**config.mk**
```make
export PLATFORM = ihp-sg13g2
export DESIGN_NAME = mod_writeback_unit_flat
export DESIGN_NICKNAME = d
export VERILOG_FILES = /design/src/rtl/core_pkg.sv /design/src/rtl/mod_writeback_unit_if.sv /design/src/rtl/mod_writeback_unit_load_align.sv /design/src/rtl/mod_writeback_unit.sv /design/src/flat_wrapper.sv
export SDC_FILE = /design/constraint.sdc
export NUM_CORES = 1
export LEC_CHECK = 0
export BUFFER_PORTS_ARGS = -buffer_cell sg13g2_buf_2
export CAP_MARGIN = 20
export CELL_PAD_IN_SITES_DETAIL_PLACEMENT = 2
export CELL_PAD_IN_SITES_GLOBAL_PLACEMENT = 2
export CORE_ASPECT_RATIO = 0.75
export CORE_MARGIN = 20
export CORE_UTILIZATION = 26
export CTS_CLUSTER_SIZE = 5
export DETAILED_ROUTE_END_ITERATION = 12
export PLACE_DENSITY_LB_ADDON = 0.1
export SLEW_MARGIN = 20
export SYNTH_ARGS = -nofsm -noshare
export SYNTH_HDL_FRONTEND = slang
export SYNTH_SLANG_ARGS = --single-unit
```
**constraint.sdc**
```tcl
create_clock -name clk -period 0.9 [get_ports clk]
set_input_delay 0.045 -clock clk [delete_from_list [all_inputs] [get_ports clk]]
set_output_delay 0.045 -clock clk [all_outputs]
set_load 0.02 [all_outputs]
```
**src/rtl/core_pkg.sv**
```systemverilog
// Shared MIPS core definitions: load-size encodings, write-back source indices, default widths.
package core_pkg;

    localparam int unsigned DATA_W_DEF     = 32;
    localparam int unsigned REG_ADDR_W_DEF = 5;

    localparam logic [1:0] LS_WORD = 2'b00;
    localparam logic [1:0] LS_HALF = 2'b01;
    localparam logic [1:0] LS_BYTE = 2'b10;

    localparam int unsigned SRC_ALU  = 0;
    localparam int unsigned SRC_MEM  = 1;
    localparam int unsigned SRC_LINK = 2;
    localparam int unsigned SRC_AUX  = 3;

endpackage

```
**src/rtl/mod_writeback_unit_if.sv**
```systemverilog
// Upstream instruction bus into the write-back stage.
interface mod_writeback_unit_if #(
    parameter int unsigned DATA_W     = 32,
    parameter int unsigned NUM_SRC    = 4,
    parameter int unsigned SEL_W      = $clog2(NUM_SRC),
    parameter int unsigned REG_ADDR_W = 5
);
    logic                        in_valid;
    logic                        in_ready;
    logic [NUM_SRC*DATA_W-1:0]   src_data;
    logic [SEL_W-1:0]            src_sel;
    logic [1:0]                  load_size;
    logic                        load_unsigned;
    logic [1:0]                  byte_offset;
    logic                        reg_write_in;
    logic [REG_ADDR_W-1:0]       rd_in;

    modport master (
        output in_valid, src_data, src_sel, load_size, load_unsigned,
               byte_offset, reg_write_in, rd_in,
        input  in_ready
    );

    modport slave (
        input  in_valid, src_data, src_sel, load_size, load_unsigned,
               byte_offset, reg_write_in, rd_in,
        output in_ready
    );
endinterface

```
**src/rtl/mod_writeback_unit_load_align.sv**
```systemverilog
// Big-endian lane select, sign/zero extension and misalignment detection for memory loads.
module mod_load_align
    import core_pkg::*;
#(
    parameter int unsigned DATA_W = DATA_W_DEF
) (
    input  logic [DATA_W-1:0] mem_word,
    input  logic [1:0]        load_size,
    input  logic              load_unsigned,
    input  logic [1:0]        byte_offset,
    output logic [DATA_W-1:0] aligned_c,
    output logic              misalign_c
);
    logic [7:0]  byte_lane;
    logic [15:0] half_lane;

    always_comb begin
        aligned_c  = mem_word;
        misalign_c = 1'b0;
        byte_lane  = '0;
        half_lane  = '0;
        case (load_size)
            LS_HALF: begin
                misalign_c = byte_offset[0];
                half_lane  = byte_offset[1] ? mem_word[15:0] : mem_word[31:16];
                aligned_c  = {{(DATA_W-16){!load_unsigned && half_lane[15]}}, half_lane};
            end
            LS_BYTE: begin
                case (byte_offset)
                    2'd0:    byte_lane = mem_word[31:24];
                    2'd1:    byte_lane = mem_word[23:16];
                    2'd2:    byte_lane = mem_word[15:8];
                    default: byte_lane = mem_word[7:0];
                endcase
                aligned_c = {{(DATA_W-8){!load_unsigned && byte_lane[7]}}, byte_lane};
            end
            // word and the reserved encoding both load a full aligned word
            default: misalign_c = (byte_offset != 2'd0);
        endcase
    end
endmodule

```
**src/rtl/mod_writeback_unit.sv**
```systemverilog
// Registered MIPS write-back stage: source mux, load alignment and valid/stall/flush output register.
module mod_writeback_unit
    import core_pkg::*;
#(
    parameter int unsigned DATA_W     = DATA_W_DEF,
    parameter int unsigned NUM_SRC    = 4,
    parameter int unsigned SEL_W      = $clog2(NUM_SRC),
    parameter int unsigned MEM_SRC    = SRC_MEM,
    parameter int unsigned REG_ADDR_W = REG_ADDR_W_DEF
) (
    input  logic                  clk,
    input  logic                  rst,
    mod_writeback_unit_if.slave   up,
    input  logic                  wb_stall,
    input  logic                  flush,
    output logic                  wb_valid,
    output logic [DATA_W-1:0]     write_data,
    output logic [REG_ADDR_W-1:0] write_reg,
    output logic                  reg_write_en,
    output logic                  misalign_err
);
    logic [DATA_W-1:0] sel_word;
    logic [DATA_W-1:0] aligned;
    logic [DATA_W-1:0] next_data;
    logic              sel_ok;
    logic              is_mem;
    logic              misalign;
    logic              load_err;
    logic              next_en;

    assign up.in_ready = !wb_stall;

    mod_load_align #(.DATA_W(DATA_W)) u_align (
        .mem_word      (up.src_data[MEM_SRC*DATA_W +: DATA_W]),
        .load_size     (up.load_size),
        .load_unsigned (up.load_unsigned),
        .byte_offset   (up.byte_offset),
        .aligned_c     (aligned),
        .misalign_c    (misalign)
    );

    // Out-of-range selects match no source and leave sel_ok low
    always_comb begin
        sel_word = '0;
        sel_ok   = 1'b0;
        for (int k = 0; k < int'(NUM_SRC); k++) begin
            if (up.src_sel == SEL_W'(k)) begin
                sel_word = up.src_data[k*DATA_W +: DATA_W];
                sel_ok   = 1'b1;
            end
        end
    end

    always_comb begin
        is_mem    = sel_ok && (up.src_sel == SEL_W'(MEM_SRC));
        load_err  = is_mem && misalign;
        next_data = (!sel_ok || load_err) ? '0 : (is_mem ? aligned : sel_word);
        next_en   = up.reg_write_in && (up.rd_in != '0) && sel_ok && !load_err;
    end

    // Priority: flush > stall > capture > bubble
    always_ff @(posedge clk or posedge rst) begin
        if (rst) begin
            wb_valid     <= 1'b0;
            write_data   <= '0;
            write_reg    <= '0;
            reg_write_en <= 1'b0;
            misalign_err <= 1'b0;
        end else if (flush) begin
            wb_valid     <= 1'b0;
            reg_write_en <= 1'b0;
            misalign_err <= 1'b0;
        end else if (wb_stall) begin
            wb_valid     <= wb_valid;
        end else if (up.in_valid) begin
            wb_valid     <= 1'b1;
            write_data   <= next_data;
            write_reg    <= up.rd_in;
            reg_write_en <= next_en;
            misalign_err <= load_err;
        end else begin
            wb_valid     <= 1'b0;
            reg_write_en <= 1'b0;
            misalign_err <= 1'b0;
        end
    end
endmodule

```
**src/flat_wrapper.sv**
```systemverilog
// flat-port wrapper written by rule: the top's interface ports become plain ports
module mod_writeback_unit_flat import core_pkg::*;
#(
    parameter int unsigned DATA_W     = DATA_W_DEF,
    parameter int unsigned NUM_SRC    = 4,
    parameter int unsigned SEL_W      = $clog2(NUM_SRC),
    parameter int unsigned MEM_SRC    = SRC_MEM,
    parameter int unsigned REG_ADDR_W = REG_ADDR_W_DEF
)
  (clk, rst, wb_stall, flush, wb_valid, write_data, write_reg, reg_write_en, misalign_err, up_in_valid, up_src_data, up_src_sel, up_load_size, up_load_unsigned, up_byte_offset, up_reg_write_in, up_rd_in, up_in_ready);
  mod_writeback_unit_if #(.DATA_W(DATA_W), .NUM_SRC(NUM_SRC), .SEL_W(SEL_W), .REG_ADDR_W(REG_ADDR_W)) up_i ();
  input  logic clk;
  input  logic rst;
  input  logic wb_stall;
  input  logic flush;
  output logic wb_valid;
  output logic [DATA_W-1:0] write_data;
  output logic [REG_ADDR_W-1:0] write_reg;
  output logic reg_write_en;
  output logic misalign_err;
  input wire logic [$bits(up_i.in_valid)-1:0] up_in_valid;
  input wire logic [$bits(up_i.src_data)-1:0] up_src_data;
  input wire logic [$bits(up_i.src_sel)-1:0] up_src_sel;
  input wire logic [$bits(up_i.load_size)-1:0] up_load_size;
  input wire logic [$bits(up_i.load_unsigned)-1:0] up_load_unsigned;
  input wire logic [$bits(up_i.byte_offset)-1:0] up_byte_offset;
  input wire logic [$bits(up_i.reg_write_in)-1:0] up_reg_write_in;
  input wire logic [$bits(up_i.rd_in)-1:0] up_rd_in;
  output wire logic [$bits(up_i.in_ready)-1:0] up_in_ready;
  assign up_i.in_valid = up_in_valid;
  assign up_i.src_data = up_src_data;
  assign up_i.src_sel = up_src_sel;
  assign up_i.load_size = up_load_size;
  assign up_i.load_unsigned = up_load_unsigned;
  assign up_i.byte_offset = up_byte_offset;
  assign up_i.reg_write_in = up_reg_write_in;
  assign up_i.rd_in = up_rd_in;
  assign up_in_ready = up_i.in_ready;
  mod_writeback_unit #(.DATA_W(DATA_W), .NUM_SRC(NUM_SRC), .SEL_W(SEL_W), .MEM_SRC(MEM_SRC), .REG_ADDR_W(REG_ADDR_W)) u_core (.clk(clk), .rst(rst), .up(up_i), .wb_stall(wb_stall), .flush(flush), .wb_valid(wb_valid), .write_data(write_data), .write_reg(write_reg), .reg_write_en(reg_write_en), .misalign_err(misalign_err));
endmodule
```
### Yosys cells after proc, flatten, opt, wreduce, memory -nomap -nowiden

Index checks and enable logic that the tools add are counted.

| operators by class | value |
|---|---|
| bitwise gates (word level) | 2 |
| order comparisons | 0 |
| add/sub/neg operators | 0 |
| multiplexer cells | 24 |
| shift operators | 0 |
| $mul | 0 |
| equality and inequality tests | 8 |
| div/mod/pow operators | 0 |
| reduce and logical (&&, ||, !) cells | 17 |

Operators by type and width:

| kind | count |
|---|---|
| $mux W32 | 6 |
| $pmux W32 S2 | 1 |
| $pmux W8 S3 | 1 |
| $mux W16 | 1 |
| $mux W1 | 13 |
| $eq A2 B2 Y1 const B | 4 |
| $mux W8 | 1 |
| $logic_and A1 B1 Y1 | 7 |
| $eq A2 B1 Y1 const B | 3 |
| $reduce_bool A5 Y1 | 1 |
| $logic_not A1 Y1 | 4 |
| $logic_not A2 Y1 | 2 |
| $reduce_and A3 Y1 | 1 |
| $ne A2 B1 Y1 const B | 1 |
| $not A1 Y1 | 2 |
| $pmux W1 S2 | 1 |
| $reduce_bool A2 Y1 | 1 |
| $logic_or A1 B1 Y1 | 1 |

| word-level totals | value |
|---|---|
| output and inout bits | 41 |
| bits of input ports | 146 |
| bits in read-only memories | 0 |
| memories kept | 0 |
| bits in writable memories | 0 |
| bits in latches | 0 |
| register bits after elaboration | 40 |
| word-level logic and storage cells | 56 |

### Logic depth before layout (Yosys ltp)

Gate-level depths: netlist of run 1.

| depth | value |
|---|---|
| depth in word-level cells | 12 |
| depth in mapped cells | 9 |
| gate-level depth less buffers | 5 |

### By module

From an unflattened synthesis of run 1, not the netlist that was laid out.

| unflattened totals | value |
|---|---|
| cell total of the unflattened synthesis | 317 |
| area total of the unflattened synthesis | 6026.8 um^2 |

Modules (own cells, without submodules):

| module | area each (um^2) | cells each | instances |
|---|---|---|---|
| mod_writeback_unit | 4623.1 | 173 | 1 |
| mod_load_align | 1403.7 | 144 | 1 |

### Least setup slack after synthesis of run 1

No wires, ideal clock.

| timing path | value |
|---|---|
| kind | input to register |
| from | input up_load_size[1] |
| to | register u_core.write_data[25] |
| required time | 771 ps |
| data arrival time | 792 ps |
| buffers on the path | 3 |
| setup slack | -21 ps |
| stages on the path | 8 |
| path through | buf_8 > nand2b_2 > a21oi_2 > o21ai_1 > buf_8 > buf_16 > or3_1 > a22oi_1 |

| on the way | value |
|---|---|
| longest elaborated chain between the ends | 5 |
| elaborated cells on any way between the ends | 8 |
| those cells by class | eq/ne: 2; mux: 4; reduce/logical: 2 |

RTL lines:

| element | line | text |
|---|---|---|
| from (decl) | flat_wrapper.sv:24 | `input wire logic [$bits(up_i.load_size)-1:0] up_load_size;` |
| $eq A2 B2 Y1 or $eq A2 B1 Y1 (tied branches) | mod_writeback_unit_load_align.sv:22 | `case (load_size)` |
| $pmux W1 S2 | mod_writeback_unit_load_align.sv:22 |  |
| $logic_and A1 B1 Y1 | mod_writeback_unit.sv:56 | `load_err = is_mem && misalign;` |
| $logic_or A1 B1 Y1 | mod_writeback_unit.sv:57 | `next_data = (!sel_ok \|\| load_err) ? '0 : (is_mem ? aligned : sel_word);` |
| $mux W32 (*) | mod_writeback_unit.sv:57 |  |
| to (signal assigned) | mod_writeback_unit.sv:77 | `write_data <= next_data;` |
| to (decl) | mod_writeback_unit.sv:17 | `output logic [DATA_W-1:0] write_data,` |

Every way passes the cells marked *; elsewhere a longest branch is shown, timed or not.
A chain may end at the register's enable or synchronous reset.

### Final worst setup path of run 1

| timing path | value |
|---|---|
| from | input up_byte_offset[1] |
| to | register u_core.write_data[2] |

| on the way | value |
|---|---|
| longest elaborated chain between the ends | 6 |
| elaborated cells on any way between the ends | 13 |
| those cells by class | eq/ne: 2; mux: 7; reduce/logical: 4 |

RTL lines:

| element | line | text |
|---|---|---|
| from (decl) | flat_wrapper.sv:26 | `input wire logic [$bits(up_i.byte_offset)-1:0] up_byte_offset;` |
| $eq A2 B2 Y1, or another cell as far along | mod_writeback_unit_load_align.sv:29 | `case (byte_offset)` |
| $pmux W8 S3 | mod_writeback_unit_load_align.sv:29 |  |
| $mux W8 | mod_writeback_unit_load_align.sv:22 |  |
| $pmux W32 S2 | mod_writeback_unit_load_align.sv:22 |  |
| $mux W32 | mod_writeback_unit.sv:57 |  |
| $mux W32 (*) | mod_writeback_unit.sv:57 |  |

Every way passes the cells marked *; elsewhere a longest branch is shown, timed or not. The select of a mux whose other input is x is not followed.

==> reports/qor.yml, run 1 <==
hp-class: "in2reg"
syn_area_per_cell_um2: 14.82
whs_ns: 0.07243
setup_viol: 0
io_pins: 187
rr_worst_depth: 2
relSlewSlack: 0.9001
drt_wl_total_mm: 23.45
die_h_um: 173.5
largest_register_ffs: 32
yosys.area.top_type: "dfrbpq_1"
yosys.cell_count.top_type: "nor2_1"
clock-skew-final_ns: 0
h-tree-depth: 3
drt_iter0_drc: 114
numPortBuffers: 186
clk_pin_slew_worst_paths_ns: 0.03
ys_ff_latch: 40
crit_buf_inv: 2
cts_made_buffers: 9
reg2reg_slack_ns: 0.33
outcome: "completed"
drive_above_1_share: 0.3929
grt_usage: 0.08077
path_max_fanout: 8
die-width_um: 218.0
ctsLongestPathBuffers: 2
cellLeakagePower_nw: 923.1
syn_to_final_growth_pct: 40.12
synth_seq_area_share: 0.3172
hold_buffers: 0
start_kind: "input pin"
wl_metal4_um: 104
min_to: "u_core.write_reg[3]"
grt_antenna_before_repair: 0
metal3_wirelength_mm: 10.74
grt_max_degree: 9
dp.cells: 658
synth.area.top_cells: "dfrbpq_1, mux2_1, o21ai_1, nor2_1, a221oi_1"
slowest_delay_ns: 0.20
fin_crit_ns: 0.8518
cp_slowest_cell: "a221oi_1"
hp-start: "up_rd_in[3]"
synth_top_area_share: 0.3172
cp.required_ns: 0.95
taps: 0
ant_nets: 0
finalCritPeriodShare: 0.9464
reg2reg_from: "u_core.write_data[26]"
overflow: 0
finalHoldViolCount: 0
max_freq_ghz: 1.174
slew_violations: 0
stdcell_count: 672
path_class: "in2reg"
synth_ff_type: "dfrbpq_1"
irDropWorstVdd_v: 0.007889
first_global_vias: 4457
worstMarginPinSlew_ns: 0.2506
netlist_top_cells_count: "nor2_1, mux2_1, o21ai_1, dfrbpq_1, nand2_1"
gp_congestion: 0.5623
post_drt_wl_per_cell_um: 34.89
yosysWarnings: 1
rsz0062_at_grt: "yes"
r2r_end: "u_core.write_data[26]"
diodes: 0
hpwl_mm: 20.46
insertion_delay_ns: 0.17
fin_nets: 820
final_cell_area_um2: 8657
vias_per_cell: 5.768
fill_cells: 1617
rows: 34
cts_tree: "done"
drc_errors: 0
syn_nets: 563
synth_cell_types: 28
vias: 3876
core_area_um2: 22830
drv_fanout: 0
fin_util: 0.3793
power.density_nw_per_um2: 654.9
worst_path_dominant_cell_family: "compound AO/OA/AOI/OAI gates"
hold_depth: 2
fp.dieArea_um2: 37820
post_dp_cell_area_um2: 8290
grt_pass1_wl_mm: 34.14
initial_core_util: 0.2707
clock_sinks: 40
path_cells: "buf_2 > buf_2 > nor2b_1 > a21oi_1 > o21ai_1 > a221oi_1 > o21ai_1"
wl_metal2_mm: 12.60
cp.arrival_ns: 0.90
drv_cap: 0
drtPass1Iterations: 4
cts-root-buf: "buf_8"
synthesis.area_um2: 6178
endpoint_kind: "flop"
syn_inst: 417
power breakdown:
part           internal, W  total, W  switching (W)
Combinational     0.000746   0.00153       0.000779
Clock             0.000735   0.00126       0.000522
Sequential         0.00278   0.00289       0.000111
Total              0.00426   0.00567        0.00141
kinds of logic after synthesis:
| family | share of synthesized area |
|---|---|
| flops | 0.3172 |
| mux | 0.1322 |
| buf+inv | 0.09723 |
| simple gates | 0.2444 |
| compound gates | 0.2090 |
layer usage:
layer / track usage / share of wire
Metal4: 0 / 0.0044
Metal5: 0 / 0
Metal2: 0.1950 / 0.54
Metal3: 0.1345 / 0.46
worst max path at each step:
stage	start	to	slack, ns	depth (start not counted)
after global routing	up_src_sel[0]	u_core.write_data[3]	-0.01	8
after detailed placement	up_src_sel[1]	u_core.write_data[12]	-0.22	8
after floorplan	up_src_sel[0]	u_core.write_data[7]	0.008	8
after CTS	up_in_valid	u_core.write_data[28]	0.003	8
final	up_byte_offset[1]	u_core.write_data[2]	0.05	7
after global placement	up_src_sel[0]	u_core.write_data[14]	-0.18	8
what timing repair did:
item,in CTS,in global routing
pin swaps,0,7
resized for setup,3,20
setup buffers,0,5
cloned,0,0
endpoints found under the setup margin,2,29
stage by stage:
step	worst slack [ns]	power [W]	setup TNS (ns)
after floorplan	0.008331	0.003663	0
after global placement	-0.1814	0.004393	-4.205
after detailed placement	-0.2236	0.004434	-5.173
after CTS	0.002647	0.005715	0
after global routing	-0.01130	0.005931	-0.04761
final	0.04824	0.005669	0
final cells by class:
class                      count  area (µm²)  share of cell area
sequential                    40        1960              0.2264
clock buffer                   9       212.3             0.02452
multi-input combinational    334        3656              0.4223
timing repair buffer         283        2794              0.3228
inverter                       6       34.47            0.003982
cells in the final DEF (no fill, tap or decap), types with 5 or more instances in the layout:
cell      netlist  routed
buf_2          10     210
nor2_1         46      46
mux2_1         45      45
buf_1          14      44
o21ai_1        41      41
dfrbpq_1       40      40
nand2_1        39      38
or2_1          31      30
a22oi_1        28      28
a221oi_1       22      22
buf_8           7      22
or3_1          16      16
buf_4           2      15
a21oi_1        14      14
a21o_1         11      11
nand2b_1        8       8
nor2b_1         7       6
inv_1           6       5
Note: power is estimated with default switching activity, not from simulation.
==> run 2: changes to the inputs <==
MAX_ROUTING_LAYER = Metal4   (was not set)
==> reports/qor.yml, run 2 (synthesized netlist as in run 1, its figures left out) <==
outcome: "completed"  # unchanged
cts_made_buffers: 9  # unchanged
p_total_w: 0.005666  # was 0.005669 W
vias_per_cell: 5.721  # was 5.768
regArea_um2: 1960  # unchanged
reg2reg_slack_ns: 0.33  # about the same
die_h_um: 173.5  # unchanged
worstMarginPinSlew_ns: 0.2518  # was 0.2506 ns
io_pins: 187  # unchanged
fin_crit_ns: 0.8564  # was 0.8518 ns
hp-class: "in2reg"  # unchanged
rr_worst_depth: 2  # unchanged
hp-start: "up_rd_in[3]"  # unchanged
drtPass1Iterations: 4  # unchanged
drc_errors: 0  # unchanged
reg2reg_from: "u_core.write_data[26]"  # unchanged
endpoint_kind: "flop"  # unchanged
min_to: "u_core.write_reg[3]"  # unchanged
finalHoldViolCount: 0  # unchanged
core_area_um2: 22830  # unchanged
ctsLongestPathBuffers: 2  # unchanged
fp.dieArea_um2: 37820  # unchanged
crit_path_frequent_cell: "buf_4"
path_cells: "buf_2 > nor2b_2 > nand2_2 > o21ai_1 > buf_4 > buf_4 > or3_1 > a22oi_1"  # was buf_2 > buf_2 > nor2b_1 > a21oi_1 > o21ai_1 > a221oi_1 > o21ai_1
taps: 0  # unchanged
rsz0062_at_grt: "yes"  # unchanged
multi_input_area_um2: 3642  # was 3656 µm²
mostFrequentLayoutCell: "buf_2"  # unchanged
path_class: "in2reg"  # unchanged
cts_tree: "done"  # unchanged
cellLeakagePower_nw: 924.0  # was 923.1 nW
insertion_delay_ns: 0.17  # about the same
crit_buf_inv: 3  # was 2
hold_depth: 2  # unchanged
cp.required_ns: 0.94  # was 0.95 ns
grt_usage: 0.1120  # was 0.08077
final_cell_mix: "buf_2, nor2_1, mux2_1"  # unchanged
die-width_um: 218.0  # unchanged
dp.cells: 658  # unchanged
diodes: 0  # unchanged
drv_cap: 0  # unchanged
clk_pin_slew_worst_paths_ns: 0.03  # about the same
vias: 3833  # was 3876
power.density_nw_per_um2: 657.3  # was 654.9 nW/µm²
grt_max_degree: 9  # unchanged
worst_path_dominant_cell_family: "buffers and inverters"  # was compound AO/OA/AOI/OAI gates
overflow: 0  # unchanged
fill_cells: 1622  # was 1617
finalCritPeriodShare: 0.9515  # was 0.9464
h-tree-depth: 3  # unchanged
hpwl_mm: 20.46  # unchanged
grt_antenna_before_repair: 0  # unchanged
syn_to_final_growth_pct: 39.53  # was 40.12%
r2r_end: "u_core.write_data[26]"  # unchanged
setup_viol: 0  # unchanged
ant_nets: 0  # unchanged
drt_wl_total_mm: 23.40  # was 23.45 mm
drive_above_1_share: 0.3896  # was 0.3929
clock-skew-final_ns: 0  # unchanged
slowest_delay_ns: 0.16  # was 0.20 ns
rows: 34  # unchanged
drt_iter0_drc: 108  # was 114
slew_violations: 0  # unchanged
start_kind: "input pin"  # unchanged
initial_core_util: 0.2707  # unchanged
fin_tns_setup_ns: 0  # unchanged
relSlewSlack: 0.8996  # was 0.9001
irDropWorstVdd_v: 0.005935  # was 0.007889 V
grt_pass1_wl_mm: 34.22  # was 34.14 mm
max_freq_ghz: 1.168  # was 1.174 GHz
cp.arrival_ns: 0.90  # about the same
cp_slowest_cell: "nor2b_2"  # was a221oi_1
gp_congestion: 0.7022  # was 0.5623
drv_fanout: 0  # unchanged
largest_register_ffs: 32  # unchanged
first_global_vias: 4497  # was 4457
stdcell_count: 670  # was 672
post_drt_wl_per_cell_um: 34.92  # was 34.89 µm
fin_nets: 818  # was 820
numPortBuffers: 186  # unchanged
pre_cts_ws_ns: -0.2236  # unchanged
fin_ws_ns: 0.04364  # was 0.04824 ns
path_max_fanout: 7  # was 8
clock_sinks: 40  # unchanged
cts-root-buf: "buf_8"  # unchanged
[run 2: power by group]
| group | internal, W | switching, W |
|---|---|---|
| clock | 0.000735 | 0.000520 |
| combinational | 0.000744 | 0.000782 |
| sequential | 0.00278 | 0.000110 |
| total | 0.00425 | 0.00141 |
[run 2: worst max-delay path by stage]
stage	slack [ns]	depth (start not counted)	to	startpoint
floorplan	0.008	8	u_core.write_data[7]	up_src_sel[0]
global placement	-0.18	8	u_core.write_data[14]	up_src_sel[0]
detailed placement	-0.22	8	u_core.write_data[12]	up_src_sel[1]
CTS	0.003	8	u_core.write_data[28]	up_in_valid
global route	-0.01	8	u_core.write_data[28]	up_src_sel[0]
finish	0.04	8	u_core.write_data[28]	up_src_sel[0]
[run 2: area by class of cell]
type / instances / area share
Timing Repair Buffer: 281 / 0.3216
Clock buffer: 9 / 0.02463
Inverter: 6 / 0.003999
Multi-Input combinational cell: 334 / 0.4224
Sequential cell: 40 / 0.2273
[run 2: worst reg2reg max path, stage delays in order, from the launching register on]
cell and delay (ns):
dfrbpq_1 0.19, a221oi_1 0.17, a22oi_1 0.09
[run 2: through the flow]
step                hold WS (ns)    util  area, µm²
floorplan                 0.1009       -       6180
global placement          0.2468  0.3632       8290
detailed placement        0.2464  0.3632       8290
CTS                      0.05772  0.3728       8510
global route             0.06334  0.3777       8620
finish                   0.07315  0.3777       8620
[run 2: repair_timing]
action                                 in CTS  in global routing
setup buffers                               0                  3
setup endpoints to repair                   2                 29
hold buffers                                0                  0
gates resized for setup                     3                 15
pin swaps                                   0                  5
endpoints found under the hold margin       0                  0
[run 2: routing by layer]
metal / vias to the layer above / global-route usage / wire, µm
Metal5: - / - / 0
Metal2: 1773 / 0.1957 / 12530
Metal3: 28 / 0.1341 / 10750
Metal4: 0 / 0 / 120
Metal1: 2032 / - / -
==> run 3: changes to the inputs <==
CORE_UTILIZATION = 27   (was 26)
SYNTH_HIERARCHICAL = 1   (was not set)
==> reports/qor.yml, run 3 <==
power.density_nw_per_um2: 698.5  # was 657.3 nW/µm²
vias: 3276  # was 3833
drc_errors: 0  # unchanged
yosys.area.top_type: "dfrbpq_1"  # unchanged
hpwl_mm: 18.48  # was 20.46 mm
path_class: "in2reg"  # unchanged
fin_ws_ns: -0.1962  # was 0.04364 ns
pre_cts_ws_ns: -0.4311  # was -0.2236 ns
post_synth_and_or_nand_nor_area_fraction: 0.1662  # was 0.2444
path_max_fanout: 8  # was 7
post_drt_wl_per_cell_um: 36.18  # was 34.92 µm
finalHoldViolCount: 0  # unchanged
clk_pin_slew_worst_paths_ns: 0.03  # about the same
fin_tns_setup_ns: -4.766  # was 0 ns
insertion_delay_ns: 0.17  # about the same
post_dp_cell_area_um2: 8212  # was 8290 µm²
syn_nets: 463  # was 563
mostFrequentLayoutCell: "buf_2"  # unchanged
synth_seq_area_share: 0.3251  # was 0.3172
fin_nets: 736  # was 818
violations: "negative setup slack"
die_h_um: 169.4  # was 173.5 µm
first_global_vias: 3953  # was 4497
synth_ff_type: "dfrbpq_1"  # unchanged
netlist_top_cells_count: "dfrbpq_1, nor2b_1, mux2_1, mux4_1, nand2_1"  # was nor2_1, mux2_1, o21ai_1, dfrbpq_1, nand2_1
drt_wl_total_mm: 21.28  # was 23.40 mm
diodes: 0  # unchanged
start_kind: "input pin"  # unchanged
overflow: 0  # unchanged
rsz0062_at_grt: "yes"  # unchanged
outcome: "finished, violations left"  # was completed
synth.area.top_cells: "dfrbpq_1, mux4_1, mux2_1, nor2b_1, buf_16"  # was dfrbpq_1, mux2_1, o21ai_1, nor2_1, a221oi_1
fin_crit_ns: 1.096  # was 0.8564 ns
grt_antenna_before_repair: 0  # unchanged
slowest_delay_ns: 0.19  # was 0.16 ns
ant_nets: 0  # unchanged
cp.required_ns: 0.96  # was 0.94 ns
synth_top_area_share: 0.3251  # was 0.3172
gp_congestion: 0.7464  # was 0.7022
synth_compound_area_frac: 0.09111  # was 0.2090
synth_comb_area_leader: "multiplexers"  # was simple AND/OR/NAND/NOR gates
cts_made_buffers: 9  # unchanged
grt_max_degree: 9  # unchanged
cp.arrival_ns: 1.15  # was 0.90 ns
rows: 33  # was 34
initial_core_util: 0.2804  # was 0.2707
ctsLongestPathBuffers: 2  # unchanged
final_cell_mix: "buf_2, buf_1, dfrbpq_1"  # was buf_2, nor2_1, mux2_1
yosys.cell_count.top_type: "dfrbpq_1"  # was nor2_1
syn_area_per_cell_um2: 19.01  # was 14.82 µm²
syn_inst: 317  # was 417
whs_ns: 0.02382  # was 0.07315 ns
setup_viol: 34  # was 0
cts_tree: "done"  # unchanged
wl_metal2_mm: 10.90  # was 12.53 mm
cellLeakagePower_nw: 841.6  # was 924.0 nW
grt_pass1_wl_mm: 31.02  # was 34.22 mm
path_cells: "buf_16 > nor2b_2 > nand3_1 > a21o_1 > buf_8 > buf_8 > nand2_1 > nor2b_2 > mux4_1 > mux2_1"  # was buf_2 > nor2b_2 > nand2_2 > o21ai_1 > buf_4 > buf_4 > or3_1 > a22oi_1
h-tree-depth: 3  # unchanged
yosys.area_share.xor_xnor: 0  # unchanged
drtPass1Iterations: 4  # unchanged
largest_register_ffs: 32  # unchanged
ys_ff_latch: 40  # unchanged
worstMarginPinSlew_ns: 0.2251  # was 0.2518 ns
drive_above_1_share: 0.5374  # was 0.3896
synth_cell_types: 26  # was 28
grt_usage: 0.1095  # was 0.1120
clock-skew-final_ns: 0  # unchanged
syn_to_final_growth_pct: 47.71  # was 39.53%
taps: 0  # unchanged
final_cell_area_um2: 8903  # was 8620 µm²
core_area_um2: 21500  # was 22830 µm²
numPortBuffers: 186  # unchanged
dp.cells: 565  # was 658
fp.dieArea_um2: 36000  # was 37820 µm²
yosysWarnings: 5  # was 1
max_freq_ghz: 0.9123  # was 1.168 GHz
die-width_um: 212.5  # was 218.0 µm
crit_buf_inv: 3  # unchanged
wl_metal4_um: 309  # was 120 µm
stdcell_count: 588  # was 670
metal3_wirelength_mm: 10.06  # was 10.75 mm
relSlewSlack: 0.9102  # was 0.8996
slew_violations: 0  # unchanged
io_pins: 187  # unchanged
clock_sinks: 40  # unchanged
worst_path_dominant_cell_family: "simple AND/OR/NAND/NOR gates"  # was buffers and inverters
vias_per_cell: 5.571  # was 5.721
finalCritPeriodShare: 1.218  # was 0.9515
drt_iter0_drc: 92  # was 108
drv_cap: 0  # unchanged
irDropWorstVdd_v: 0.008882  # was 0.005935 V
cts-root-buf: "buf_8"  # unchanged
cp_slowest_cell: "a21o_1"  # was nor2b_2
endpoint_kind: "flop"  # unchanged
hp-class: "in2reg"  # unchanged
synthMuxAreaShare: 0.3248  # was 0.1322
synthesis.area_um2: 6027  # was 6178 µm²
drv_fanout: 0  # unchanged
-- run 3: logic make-up after synthesis --
kind of cell | after synthesis
simple gates | 111
flops | 40
buf+inv | 38
mux | 72
compound gates | 56
-- run 3: path summary, 6_finish.rpt --
kind	from	to	slack, ns	cells past startpoint
worst max-delay path	up_load_size[1]	u_core/write_data[22]	-0.20	10
worst max register to register	u_core/wb_valid	u_core/wb_valid	0.47	2
worst min-delay path	flush	u_core/misalign_err	0.02	2
worst min register to register	u_core/reg_write_en	u_core/reg_write_en	0.29	2
max in group asynchronous	rst	u_core/write_data[13]	0.44	4
min in group asynchronous	rst	u_core/write_data[27]	0.13	2
-- run 3: metrics by stage --
| stage | total power [W] | util |
|---|---|---|
| 2_1_floorplan | 0.004048 | - |
| 3_3_place_gp | 0.004855 | 0.3820 |
| 3_5_place_dp | 0.004891 | 0.3820 |
| 4_1_cts | 0.006302 | 0.4135 |
| 5_1_grt | 0.006527 | 0.4142 |
| 6_report | 0.006219 | 0.4142 |
-- run 3: metal layers --
layer | global-route usage | vias up | share of wire
Metal4 | 0.001748 | 0 | 0.015
Metal1 | - | 1759 | -
Metal5 | - | - | 0
Metal3 | 0.1347 | 28 | 0.47
Metal2 | 0.1841 | 1489 | 0.51
-- run 3: final cells by class --
class | instances | area (µm²)
repair buffers | 289 | 2990
flip-flops and latches | 40 | 1960
fillers | 1459 | 12590
inverters | 11 | 63.50
multi-input cells | 239 | 3678
clock buffers | 9 | 212.3
-- run 3: worst register-to-register path, stage delays in order, from the launching register on --
cell	delay (ns)
dfrbpq_1	0.18
a21oi_1	0.06
nor2_1	0.06
-- run 3: timing repair --
action / in CTS / in global routing
cloned: 0 / 0
pin swaps: 23 / 9
hold endpoints to repair: 1 / 0
hold buffers: 1 / 0
setup buffers: 15 / 5
setup endpoints to repair: 34 / 34
gates resized for setup: 63 / 8
-- run 3: where the power goes --
group	internal, W	switching (W)	total, W
Sequential	0.00289	0.000125	0.00301
Combinational	0.00110	0.000862	0.00196
Clock	0.000734	0.000511	0.00125
